===== config.mk =====
export PLATFORM = ihp-sg13g2
export DESIGN_NAME = seg_display_mux
export DESIGN_NICKNAME = d
export VERILOG_FILES = /design/src/rtl/seg_display_mux.sv
export SDC_FILE = /design/constraint.sdc
export NUM_CORES = 1
export LEC_CHECK = 0
export ABC_AREA = 1
export BUFFER_PORTS_ARGS = -buffer_cell sg13g2_buf_2
export CORE_AREA = 18 18 138 141
export CTS_CLUSTER_SIZE = 5
export DETAILED_ROUTE_END_ITERATION = 10
export DIE_AREA = 0 0 156 159
export PLACE_DENSITY = 0.76
export SYNTH_ARGS = -nofsm -noshare
export SYNTH_HDL_FRONTEND = slang
export SYNTH_SLANG_ARGS = --single-unit

===== constraint.sdc =====
create_clock -name clk -period 1.8 [get_ports clk]
set_clock_uncertainty 0.2 [all_clocks]
set_input_delay 0.09 -clock clk [delete_from_list [all_inputs] [get_ports clk]]
set_output_delay 0.09 -clock clk [all_outputs]
set_load 0.02 [all_outputs]

===== src/rtl/seg_display_mux.sv =====
// seg_display_mux: parametrised multiplexed seven-segment driver.
// Shows a WIDTH-bit number in hex, or in unsigned decimal through a sequential
// double-dabble converter. Supports decimal overflow indication, per-digit
// decimal points, leading-zero blanking and a global blank ("empty") input.
// All outputs are registered and active-low, so they can drive board pins directly.
module seg_display_mux #(
    parameter int DIGITS       = 4,
    parameter int WIDTH        = 16,
    parameter int REFRESH_BITS = 16
) (
    input  logic              clk,
    input  logic              rst,
    input  logic [WIDTH-1:0]  number,
    input  logic              mode,
    input  logic              blank_lz,
    input  logic [DIGITS-1:0] dp,
    input  logic              empty,
    output logic [6:0]        seg,
    output logic              dp_out,
    output logic [DIGITS-1:0] an,
    output logic              busy
);

    localparam int BCD_W = 4 * DIGITS;
    localparam int PAD_W = (WIDTH > BCD_W) ? WIDTH : BCD_W;
    localparam int CNT_W = (WIDTH > 1) ? $clog2(WIDTH) : 1;
    localparam int IDX_W = (DIGITS > 1) ? $clog2(DIGITS) : 1;

    localparam logic [1:0] ST_IDLE    = 2'd0;
    localparam logic [1:0] ST_CONV    = 2'd1;
    localparam logic [1:0] ST_PUBLISH = 2'd2;

    logic [1:0]              state_q, state_d;
    logic [WIDTH-1:0]        shadow_q, shadow_d;
    logic                    mode_sh_q, mode_sh_d;
    logic [CNT_W-1:0]        cnt_q, cnt_d;
    logic [BCD_W-1:0]        bcd_q, bcd_d;
    logic                    conv_ovf_q, conv_ovf_d;
    logic [BCD_W-1:0]        digits_q, digits_d;
    logic                    ovf_q, ovf_d;
    logic [REFRESH_BITS-1:0] prescaler_q, prescaler_d;
    logic [IDX_W-1:0]        index_q, index_d;
    logic [6:0]              seg_q, seg_d;
    logic                    dp_out_q, dp_out_d;
    logic [DIGITS-1:0]       an_q, an_d;

    logic [BCD_W-1:0]        bcd_adj;
    logic [PAD_W-1:0]        padded;
    logic [3:0]              cur_digit;
    logic                    cur_dp;
    logic                    cur_blank;
    logic                    zero_run;

    // Active-low seven-segment pattern (gfedcba) for one hex digit
    function automatic logic [6:0] seg_code(input logic [3:0] v);
        logic [6:0] code;
        case (v)
            4'h0: code = 7'h40;
            4'h1: code = 7'h79;
            4'h2: code = 7'h24;
            4'h3: code = 7'h30;
            4'h4: code = 7'h19;
            4'h5: code = 7'h12;
            4'h6: code = 7'h02;
            4'h7: code = 7'h78;
            4'h8: code = 7'h00;
            4'h9: code = 7'h10;
            4'hA: code = 7'h08;
            4'hB: code = 7'h03;
            4'hC: code = 7'h46;
            4'hD: code = 7'h21;
            4'hE: code = 7'h06;
            default: code = 7'h0E;
        endcase
        return code;
    endfunction

    // Double-dabble correction: every BCD nibble of 5 or more gets +3 before the shift
    always_comb begin
        bcd_adj = '0;
        for (int i = 0; i < DIGITS; i++) begin
            if (bcd_q[4*i +: 4] >= 4'd5) begin
                bcd_adj[4*i +: 4] = bcd_q[4*i +: 4] + 4'd3;
            end else begin
                bcd_adj[4*i +: 4] = bcd_q[4*i +: 4];
            end
        end
    end

    // Converter FSM: capture, optional WIDTH-step decimal conversion, then publish
    always_comb begin
        state_d    = state_q;
        shadow_d   = shadow_q;
        mode_sh_d  = mode_sh_q;
        cnt_d      = cnt_q;
        bcd_d      = bcd_q;
        conv_ovf_d = conv_ovf_q;
        digits_d   = digits_q;
        ovf_d      = ovf_q;
        padded     = '0;
        case (state_q)
            ST_IDLE: begin
                shadow_d   = number;
                mode_sh_d  = mode;
                cnt_d      = '0;
                bcd_d      = '0;
                conv_ovf_d = 1'b0;
                state_d    = mode ? ST_CONV : ST_PUBLISH;
            end
            ST_CONV: begin
                bcd_d    = {bcd_adj[BCD_W-2:0], shadow_q[WIDTH-1]};
                shadow_d = shadow_q << 1;
                if (bcd_adj[BCD_W-1]) begin
                    conv_ovf_d = 1'b1;
                end
                cnt_d = cnt_q + CNT_W'(1);
                if (cnt_q == CNT_W'(WIDTH - 1)) begin
                    state_d = ST_PUBLISH;
                end
            end
            ST_PUBLISH: begin
                if (mode_sh_q) begin
                    digits_d = bcd_q;
                    ovf_d    = conv_ovf_q;
                end else begin
                    padded   = PAD_W'(shadow_q);
                    digits_d = padded[BCD_W-1:0];
                    ovf_d    = 1'b0;
                end
                state_d = ST_IDLE;
            end
            default: begin
                state_d = ST_IDLE;
            end
        endcase
    end

    // Free-running prescaler; the scan index steps once per prescaler wrap
    always_comb begin
        prescaler_d = prescaler_q + REFRESH_BITS'(1);
        index_d     = index_q;
        if (&prescaler_q) begin
            if (index_q == IDX_W'(DIGITS - 1)) begin
                index_d = '0;
            end else begin
                index_d = index_q + IDX_W'(1);
            end
        end
    end

    // Pick the current digit and decide what the pins show this cycle
    always_comb begin
        cur_digit = '0;
        cur_dp    = 1'b0;
        cur_blank = 1'b0;
        zero_run  = 1'b1;
        for (int i = DIGITS - 1; i >= 0; i--) begin
            zero_run = zero_run & (digits_q[4*i +: 4] == 4'd0);
            if (index_q == IDX_W'(i)) begin
                cur_digit = digits_q[4*i +: 4];
                cur_dp    = dp[i];
                cur_blank = zero_run && (i != 0);
            end
        end
        an_d     = '1;
        seg_d    = 7'h7F;
        dp_out_d = 1'b1;
        if (!empty) begin
            for (int i = 0; i < DIGITS; i++) begin
                an_d[i] = (index_q != IDX_W'(i));
            end
            dp_out_d = ~cur_dp;
            if (ovf_q) begin
                seg_d = 7'h3F;
            end else if (blank_lz && cur_blank) begin
                seg_d = 7'h7F;
            end else begin
                seg_d = seg_code(cur_digit);
            end
        end
    end

    // State registers; reset drops any conversion in flight and blanks the display
    always_ff @(posedge clk or negedge rst) begin
        if (!rst) begin
            state_q     <= ST_IDLE;
            shadow_q    <= '0;
            mode_sh_q   <= 1'b0;
            cnt_q       <= '0;
            bcd_q       <= '0;
            conv_ovf_q  <= 1'b0;
            digits_q    <= '0;
            ovf_q       <= 1'b0;
            prescaler_q <= '0;
            index_q     <= '0;
            seg_q       <= 7'h7F;
            dp_out_q    <= 1'b1;
            an_q        <= '1;
        end else begin
            state_q     <= state_d;
            shadow_q    <= shadow_d;
            mode_sh_q   <= mode_sh_d;
            cnt_q       <= cnt_d;
            bcd_q       <= bcd_d;
            conv_ovf_q  <= conv_ovf_d;
            digits_q    <= digits_d;
            ovf_q       <= ovf_d;
            prescaler_q <= prescaler_d;
            index_q     <= index_d;
            seg_q       <= seg_d;
            dp_out_q    <= dp_out_d;
            an_q        <= an_d;
        end
    end

    assign seg    = seg_q;
    assign dp_out = dp_out_q;
    assign an     = an_q;
    assign busy   = (state_q == ST_CONV);

endmodule


# == Word level (Yosys, flattened, before mapping) ==
# Memories as Yosys holds them, arrays and structs flattened.
# Index checks and enable logic that the tools add are counted.
# op_classes
addsub,7
multipliers,0
n_div,0
order_cmp,4
eq_ne,11
shifts,0
mux,32
bitwise,3
reduce_logical,10
# op_table
op,count
16-bit case mux with 2 select lines,2
4-bit two-way mux,9
7-bit two-way mux,3
"16-bit by 1-bit adder with 16-bit output, second input constant",1
"4-bit by 2-bit adder with 4-bit output, second input constant",4
"4-bit by 3-bit greater-or-equal comparator with 1-bit output, second input constant",4
16-bit two-way mux,1
16-bit AND reduction,1
4-bit logical NOT,3
1-bit two-way mux,11
4-bit case mux with 2 select lines,1
"2-bit equality test, second input constant",3
2-bit two-way mux,3
"2-bit by 1-bit inequality test with 1-bit output, second input constant",3
"4-bit by 1-bit adder with 4-bit output, second input constant",1
"2-bit by 1-bit equality test with 1-bit output, second input constant",2
"4-bit equality test, second input constant",1
2-bit logical NOT,2
"2-bit inequality test, second input constant",2
2-bit case mux with 2 select lines,1
2-bit nonzero test,2
"2-bit by 1-bit adder with 2-bit output, second input constant",1
1-bit bitwise AND,2
1-bit case mux with 2 select lines,1
other kinds (3),3
# totals
ff_bits,87
latchBits,0
mem_bits_rw,0
romBits,112
inputBits,25
n_memories,1
# mem_list
memory,depth,word_bits,read_ports,rd_clocked_by_memory_dff,write_ports,line,rtl
(no name shown),16,7,1,0,0,57,case (v)

# == Logic depth before layout (Yosys ltp) ==
# Gate-level depths: netlist of run 1.
# logic_depth
word_depth,9
ltp_mapped,11
ltp_nobuf,11

# == Worst setup path before layout of run 1 ==
# No wires, ideal clock.
# synth_timing
path_type,flip-flop to flip-flop
startpoint,register prescaler_q[0]
endpoint,register prescaler_q[15]
t_arrival_ns,1.395
setup_slack_ns,0.086
path_stages_with_launch,9
path_buffers,0
period_less_slack_ns,1.714
path_cell_list,dfrbpq_1 -> nand2_2 -> nor3_2 -> nand4_1 -> nor3_2 -> nand4_1 -> nor3_2 -> nand3_1 -> nor2b_1
# synth_via
elab_chain_len,1
# synth_lines
element,line,rtl
from (decl),41,"logic [REFRESH_BITS-1:0] prescaler_q, prescaler_d;"
from (signal assigned),208,prescaler_q <= prescaler_d;
16-bit by 1-bit adder with 16-bit output,140,prescaler_d = prescaler_q + REFRESH_BITS'(1);
net prescaler_d[15],41,
# The timed path passes the listed nets, and every way through them passes these cells.
# A chain may end at the register's enable or synchronous reset.

# == Worst setup path after layout of run 1 ==
# layout_timing
startpoint,register prescaler_q[0]
endpoint,register index_q[1]
# layout_via
elab_chain_len,1
# layout_lines
element,line,rtl
16-bit AND reduction,142,if (&prescaler_q) begin
to (signal assigned),209,index_q <= index_d;
to (decl),42,"logic [IDX_W-1:0] index_q, index_d;"
# No other way between the ends.

==> impl_metrics.json, run 1 <==
{
  "clk_transition_reported_paths_ns": 0.03,
  "ys_seq_area_frac": 0.575,
  "violations": "max-fanout violations",
  "globalplace.congestion": 0.485,
  "ys_ff_latch": 87,
  "num_antenna_cells": 0,
  "vias": 3486,
  "synth_top_area_frac": 0.575,
  "synthToLayoutAreaGrowth_pct": 17.6,
  "period_minus_slack_ns": 1.65,
  "ir_drop_uv": 8160,
  "ios": 38,
  "cts.sinks": 87,
  "final_nets": 600,
  "synth_cell_type_count": 20,
  "drt_iter0_markers": 251,
  "cp-startpoint": "prescaler_q[0]$_DFF_PN0_",
  "hp-start": "blank_lz",
  "fin_util": 0.603,
  "finalWirelength_um": 12900,
  "antenna_found_initial": 0,
  "r2r-start": "prescaler_q[0]$_DFF_PN0_",
  "critPathLaunchType": "register",
  "rows": 32,
  "worstSetupPathType": "reg2reg",
  "clkPwrFrac": 0.184,
  "yosys_warnings": 1,
  "setup_viol": 0,
  "remaining_drc_errors": 0,
  "min_period_over_period": 0.915,
  "power.switching_uw": 1660,
  "max-slew-margin-rel": 0.883,
  "crit_path_top_delay_cell": "dfrbpq_1",
  "min-delay-path-class": "in2reg",
  "endpoint_kind": "register",
  "critical_path_peak_fanout": 4,
  "rsz0062_at_grt": "false",
  "p_total_uw": 6370,
  "start_util": 0.513,
  "grt_pass1_wl_um": 21300,
  "die_area_mm2": 0.0248,
  "grt_overflow": 0,
  "hpwlAfterDp_um": 9820,
  "tritoncts": "built",
  "clock_path_buffers": 2,
  "power_density_mw_per_mm2": 730,
  "wire_per_inst_um": 22.2,
  "worst_pin_slew_ns": 0.293,
  "num_tap_cells": 0,
  "crit_path_max_incr_delay_ns": 0.22,
  "io_buffers": 37,
  "htreeDepth": 4,
  "numCtsBuffers": 17,
  "die_h_um": 159,
  "combPwrFrac": 0.225,
  "path_delay_family": "simple AND/OR/NAND/NOR gates",
  "core_area_mm2": 0.0145,
  "drt_pre_antenna_iters": 4,
  "dieWidth_um": 156,
  "crit_chain": "nand2_2 > nor3_2 > nand4_1 > nor3_2 > nand4_1 > nor3_2 > buf_2 > nand4_1 > nand2_1",
  "yosysTopAreaCell": "dfrbpq_1",
  "synth_nets": 497,
  "pwr-share-seq": 0.592,
  "p_sw_frac": 0.261,
  "synthCells": 472,
  "slew_viol_final": 0,
  "via_per_inst": 5.99,
  "cap_violations": 0,
  "power.internal_uw": 4710,
  "cp_num_buf_inv": 1,
  "status": "finished, violations left",
  "critPathRequiredTime_ns": 1.82,
  "ant_nets": 0,
  "fillers": 734,
  "final-hold-violation-count": 0,
  "grt_pass1_vias": 3443,
  "root_buffer": "buf_4",
  "track_usage": 0.0741,
  "grt_max_degree": 17,
  "syn_avg_cell_area_um2": 15.7,
  "drv_fanout": 1,
  "drive_gt1_frac": 0.107,
  "setup_tns_ns": 0,
  "total_leakage_power_uw": 0.411,
  "syn-cell-area_mm2": 0.00742,
  "cp.arrival_ns": 1.67,
  "netlist_top_cells_area": "dfrbpq_1, nand2_1, o21ai_1, inv_1, nand3_1",
  "clk-insertion-delay-late_ns": 0.34,
  "clock.fmax_ghz": 0.607
}
## cell usage after synthesis (all sizes together)
cell type	n
a21o	4
a21oi	24
a221oi	2
a22oi	19
and2	1
and3	2
buf	16
dfrbpq	87
inv	74
nand2	90
nand3	26
nand4	7
nor2	30
nor2b	9
nor3	14
o21ai	54
xnor2	9
xor2	4
## timing repair
item,in CTS,in global routing
endpoints found under the setup margin,3,8
setup buffers,1,3
gates resized for setup,0,3
pin swaps,1,1
hold endpoints to repair,43,0
hold buffers,20,0
## final timing paths
path                                                   to  slack, ns  depth (start not counted)
min in group asynchronous           bcd_q[10]$_DFFE_PN0P_       0.16                          2
worst max-delay path               index_q[1]$_DFFE_PN0P_       0.15                          9
worst min register to register  prescaler_q[12]$_DFF_PN0_       0.08                          1
max in group asynchronous        digits_q[13]$_DFFE_PN0P_       0.72                          4
worst max register to register     index_q[1]$_DFFE_PN0P_       0.15                          9
worst min-delay path                     seg[4]$_DFF_PN1_       0.05                          5
## stage by stage
stage / cell area, µm² / setup slack, ns / instances / hold slack, ns
floorplan: 7420 / 0.0861 / 472 / -0.0573
detailed placement: 7920 / -0.0320 / 532 / 0.0574
global route: 8720 / 0.0117 / 582 / 0.0438
CTS: 8690 / 0.0515 / 579 / 0.0188
global placement: 7920 / 0.157 / 532 / 0.0569
finish: 8720 / 0.153 / 582 / 0.0463
## cells by family after synthesis
logic type      synth area share
buf+inv                   0.0700
simple gates               0.196
flops                      0.575
xor+xnor                  0.0254
compound gates             0.134
## worst reg2reg max path, delay by kind of cell, from the launching register on
family / cells / stage delay (ns)
buffers and inverters: 1 / 0.13
flip-flops: 1 / 0.22
AND/OR/NAND/NOR: 8 / 0.98
## flip-flops by register name, indices dropped and copies added (netlist names)
signal	count
index_q	2
conv_ovf_q	1
shadow_q	16
bcd_q	16
seg	7
prescaler_q	16
state_q	2
an	4
digits_q	16
mode_sh_q	1
dp_out	1
ovf_q	1
cnt_q	4
## cell type report
| class | count | area (µm²) | area share |
|---|---|---|---|
| flip-flops and latches | 87 | 4260 | 0.489 |
| multi-input cells | 295 | 2640 | 0.302 |
| repair buffers | 100 | 980 | 0.112 |
| inverters | 74 | 403 | 0.0462 |
| clock buffers | 17 | 392 | 0.0449 |
| clock inverters | 9 | 49.0 | 0.00562 |
## cell usage in the layout (no fill, tap or decap), types with 3 or more instances in the layout
cell,count
buf_1,40
nor3_2,3
a21oi_1,24
nand3_1,26
nand4_1,7
xor2_1,4
nor2b_1,9
xnor2_1,9
a22oi_1,19
dlygate4sd3_1,20
o21ai_1,54
buf_8,16
inv_1,83
buf_2,40
nand2_1,89
dfrbpq_1,87
nor3_1,11
a21o_1,4
nor2_1,29
## power by group through the flow
stage / Combinational (µW) / Sequential, µW / Clock [µW]
CTS: 1420 / 3770 / 1190
global placement: 1320 / 3790 / 0
global route: 1640 / 3820 / 1270
detailed placement: 1390 / 3800 / 0
finish: 1430 / 3770 / 1170
floorplan: 1010 / 3690 / 0
## metal layers
layer / wire [µm] / up-vias / track usage
Metal5: 0 / - / 0
Metal3: 5600 / 122 / 0.113
Metal1: - / 1831 / -
Metal2: 6660 / 1533 / 0.188
Metal4: 685 / 0 / 0.00270
Note: power is estimated with default switching activity, not from simulation.
==> run 2: changes to the inputs <==
--- a/config.mk
+++ b/config.mk
@@ -7,11 +7,13 @@
 export LEC_CHECK = 0
 export ABC_AREA = 1
 export BUFFER_PORTS_ARGS = -buffer_cell sg13g2_buf_2
-export CORE_AREA = 18 18 138 141
+export CELL_PAD_IN_SITES_DETAIL_PLACEMENT = 2
+export CELL_PAD_IN_SITES_GLOBAL_PLACEMENT = 2
+export CORE_AREA = 18 18 165 168
 export CTS_CLUSTER_SIZE = 5
 export DETAILED_ROUTE_END_ITERATION = 10
-export DIE_AREA = 0 0 156 159
-export PLACE_DENSITY = 0.76
+export DIE_AREA = 0 0 183 186
+export PLACE_DENSITY_LB_ADDON = 0.1
 export SYNTH_ARGS = -nofsm -noshare
 export SYNTH_HDL_FRONTEND = slang
 export SYNTH_SLANG_ARGS = --single-unit
==> run 2 against run 1 <==
Against the previous run:
- die area increased by 37%
- wire length is 25% higher
- final cell count rose by 2.4%
- the run still ends with max-fanout violations unresolved
- critical endpoint is now busy
- register-to-register slack is essentially flat
- sequential cell count unchanged
==> impl_metrics.json, run 2 (synthesis results as in run 1) <==
{
  "critical_path_peak_fanout": 8,
  "num_antenna_cells": 0,
  "num_tap_cells": 0,
  "finalWirelength_um": 16200,
  "clk-insertion-delay-late_ns": 0.30,
  "min_period_over_period": 0.921,
  "slew_viol_final": 0,
  "hpwlAfterDp_um": 12400,
  "fillers": 1422,
  "die_h_um": 186,
  "io_buffers": 37,
  "ir_drop_uv": 12000,
  "dr_wl_metal3_um": 7030,
  "worstSetupPathType": "reg2out",
  "cap_violations": 0,
  "tritoncts": "built",
  "cp-startpoint": "state_q[1]$_DFFE_PN0P_",
  "die_area_mm2": 0.0340,
  "root_buffer": "buf_8",
  "numCtsBuffers": 17,
  "htreeDepth": 4,
  "critPathLaunchType": "register",
  "dieWidth_um": 183,
  "max-slew-margin-rel": 0.878,
  "violations": "max-fanout violations",
  "endpoint_kind": "output pin",
  "grt_pass1_wl_um": 25900,
  "pre_cts_slack_ns": -0.0472,
  "rsz0062_at_grt": "false",
  "vias": 3460,
  "min-delay-path-class": "in2async",
  "grt_pass1_vias": 3903,
  "clk_transition_reported_paths_ns": 0.03,
  "setup_tns_ns": 0,
  "final_cell_mix": "nand2_1, dfrbpq_1, inv_1",
  "final_nets": 614,
  "critPathRequiredTime_ns": 1.51,
  "status": "finished, violations left",
  "drt_pre_antenna_iters": 4,
  "antenna_found_initial": 0,
  "cts.sinks": 87,
  "clock.fmax_ghz": 0.603,
  "ios": 38,
  "holdWs_ns": 0.0405,
  "setup_viol": 0,
  "remaining_drc_errors": 0,
  "power_density_mw_per_mm2": 792,
  "fin_ws_ns": 0.142,
  "track_usage": 0.0670,
  "ant_nets": 0,
  "rr_endpoint": "prescaler_q[15]$_DFF_PN0_",
  "globalplace.congestion": 0.473,
  "metal4_length_um": 85,
  "wl_metal2_um": 9090,
  "grt_max_degree": 17,
  "via_per_inst": 5.81,
  "final_common_cell": "nand2_1",
  "rows": 39,
  "drv_fanout": 1,
  "start_util": 0.344,
  "cp-endpoint": "busy",
  "r2r-start": "prescaler_q[1]$_DFF_PN0_",
  "rr_worst_depth": 11,
  "ff2ff_setup_slack_ns": 0.16,
  "clock_path_buffers": 2,
  "synthToLayoutAreaGrowth_pct": 23.8,
  "drt_iter0_markers": 154,
  "drive_gt1_frac": 0.107,
  "final-hold-violation-count": 0,
  "cp.arrival_ns": 1.37,
  "wire_per_inst_um": 27.2,
  "total_leakage_power_uw": 0.818,
  "p_total_uw": 7270,
  "period_minus_slack_ns": 1.66,
  "worst_pin_slew_ns": 0.306,
  "core_area_mm2": 0.0216,
  "grt_overflow": 0
}
[run 2: metrics by stage]
stage / util / std cells / area [µm²]
global placement: 0.370 / 540 / 7980
finish: 0.425 / 596 / 9180
CTS: 0.422 / 588 / 9110
floorplan: - / 472 / 7420
global route: 0.425 / 596 / 9180
detailed placement: 0.370 / 540 / 7980
[run 2: critical path, cell delays in order, from the launching register on]
cell,delay [ns]
dfrbpq_1,0.21
buf_1,0.14
nor2_1,0.20
buf_2,0.18
buf_1,0.19
buf_2,0.15
[run 2: what timing repair did]
item / CTS / global route
endpoints found under the hold margin: 31 / 0
endpoints found under the setup margin: 3 / 11
hold buffers: 19 / 0
pin swaps: 1 / 1
setup buffers: 3 / 8
resized for setup: 0 / 3
[run 2: worst min path at each step]
stage | start | end | slack, ns | cells after the start
final | rst | seg[4]$_DFF_PN1_ | 0.04 | 2
after floorplan | empty | dp_out$_DFF_PN1_ | -0.06 | 1
after detailed placement | number[0] | shadow_q[0]$_DFFE_PN0P_ | 0.07 | 3
after global routing | rst | seg[4]$_DFF_PN1_ | 0.06 | 2
after CTS | rst | shadow_q[0]$_DFFE_PN0P_ | 0.05 | 2
after global placement | number[0] | shadow_q[0]$_DFFE_PN0P_ | 0.06 | 3
[run 2: area by class of cell]
class                           instances  area [µm²]  share of cell area
Sequential cell                        87        4260               0.464
Clock inverter                          9        49.0             0.00534
Inverter                               74         403              0.0439
Timing Repair Buffer                  114        1070               0.117
Clock buffer                           17         749              0.0816
Multi-Input combinational cell        295        2640               0.288
[run 2: layer usage]
| layer | vias to the layer above | track usage | part of all wire |
|---|---|---|---|
| Metal2 | 1593 | 0.175 | 0.56 |
| Metal3 | 11 | 0.102 | 0.43 |
| Metal5 | - | 0 | 0 |
| Metal4 | 0 | 0 | 0.0052 |
| Metal1 | 1856 | - | - |
[run 2: report_power, final]
group | switching (µW) | internal, µW
sequential | 292 | 3490
combinational | 956 | 550
clock | 633 | 1340
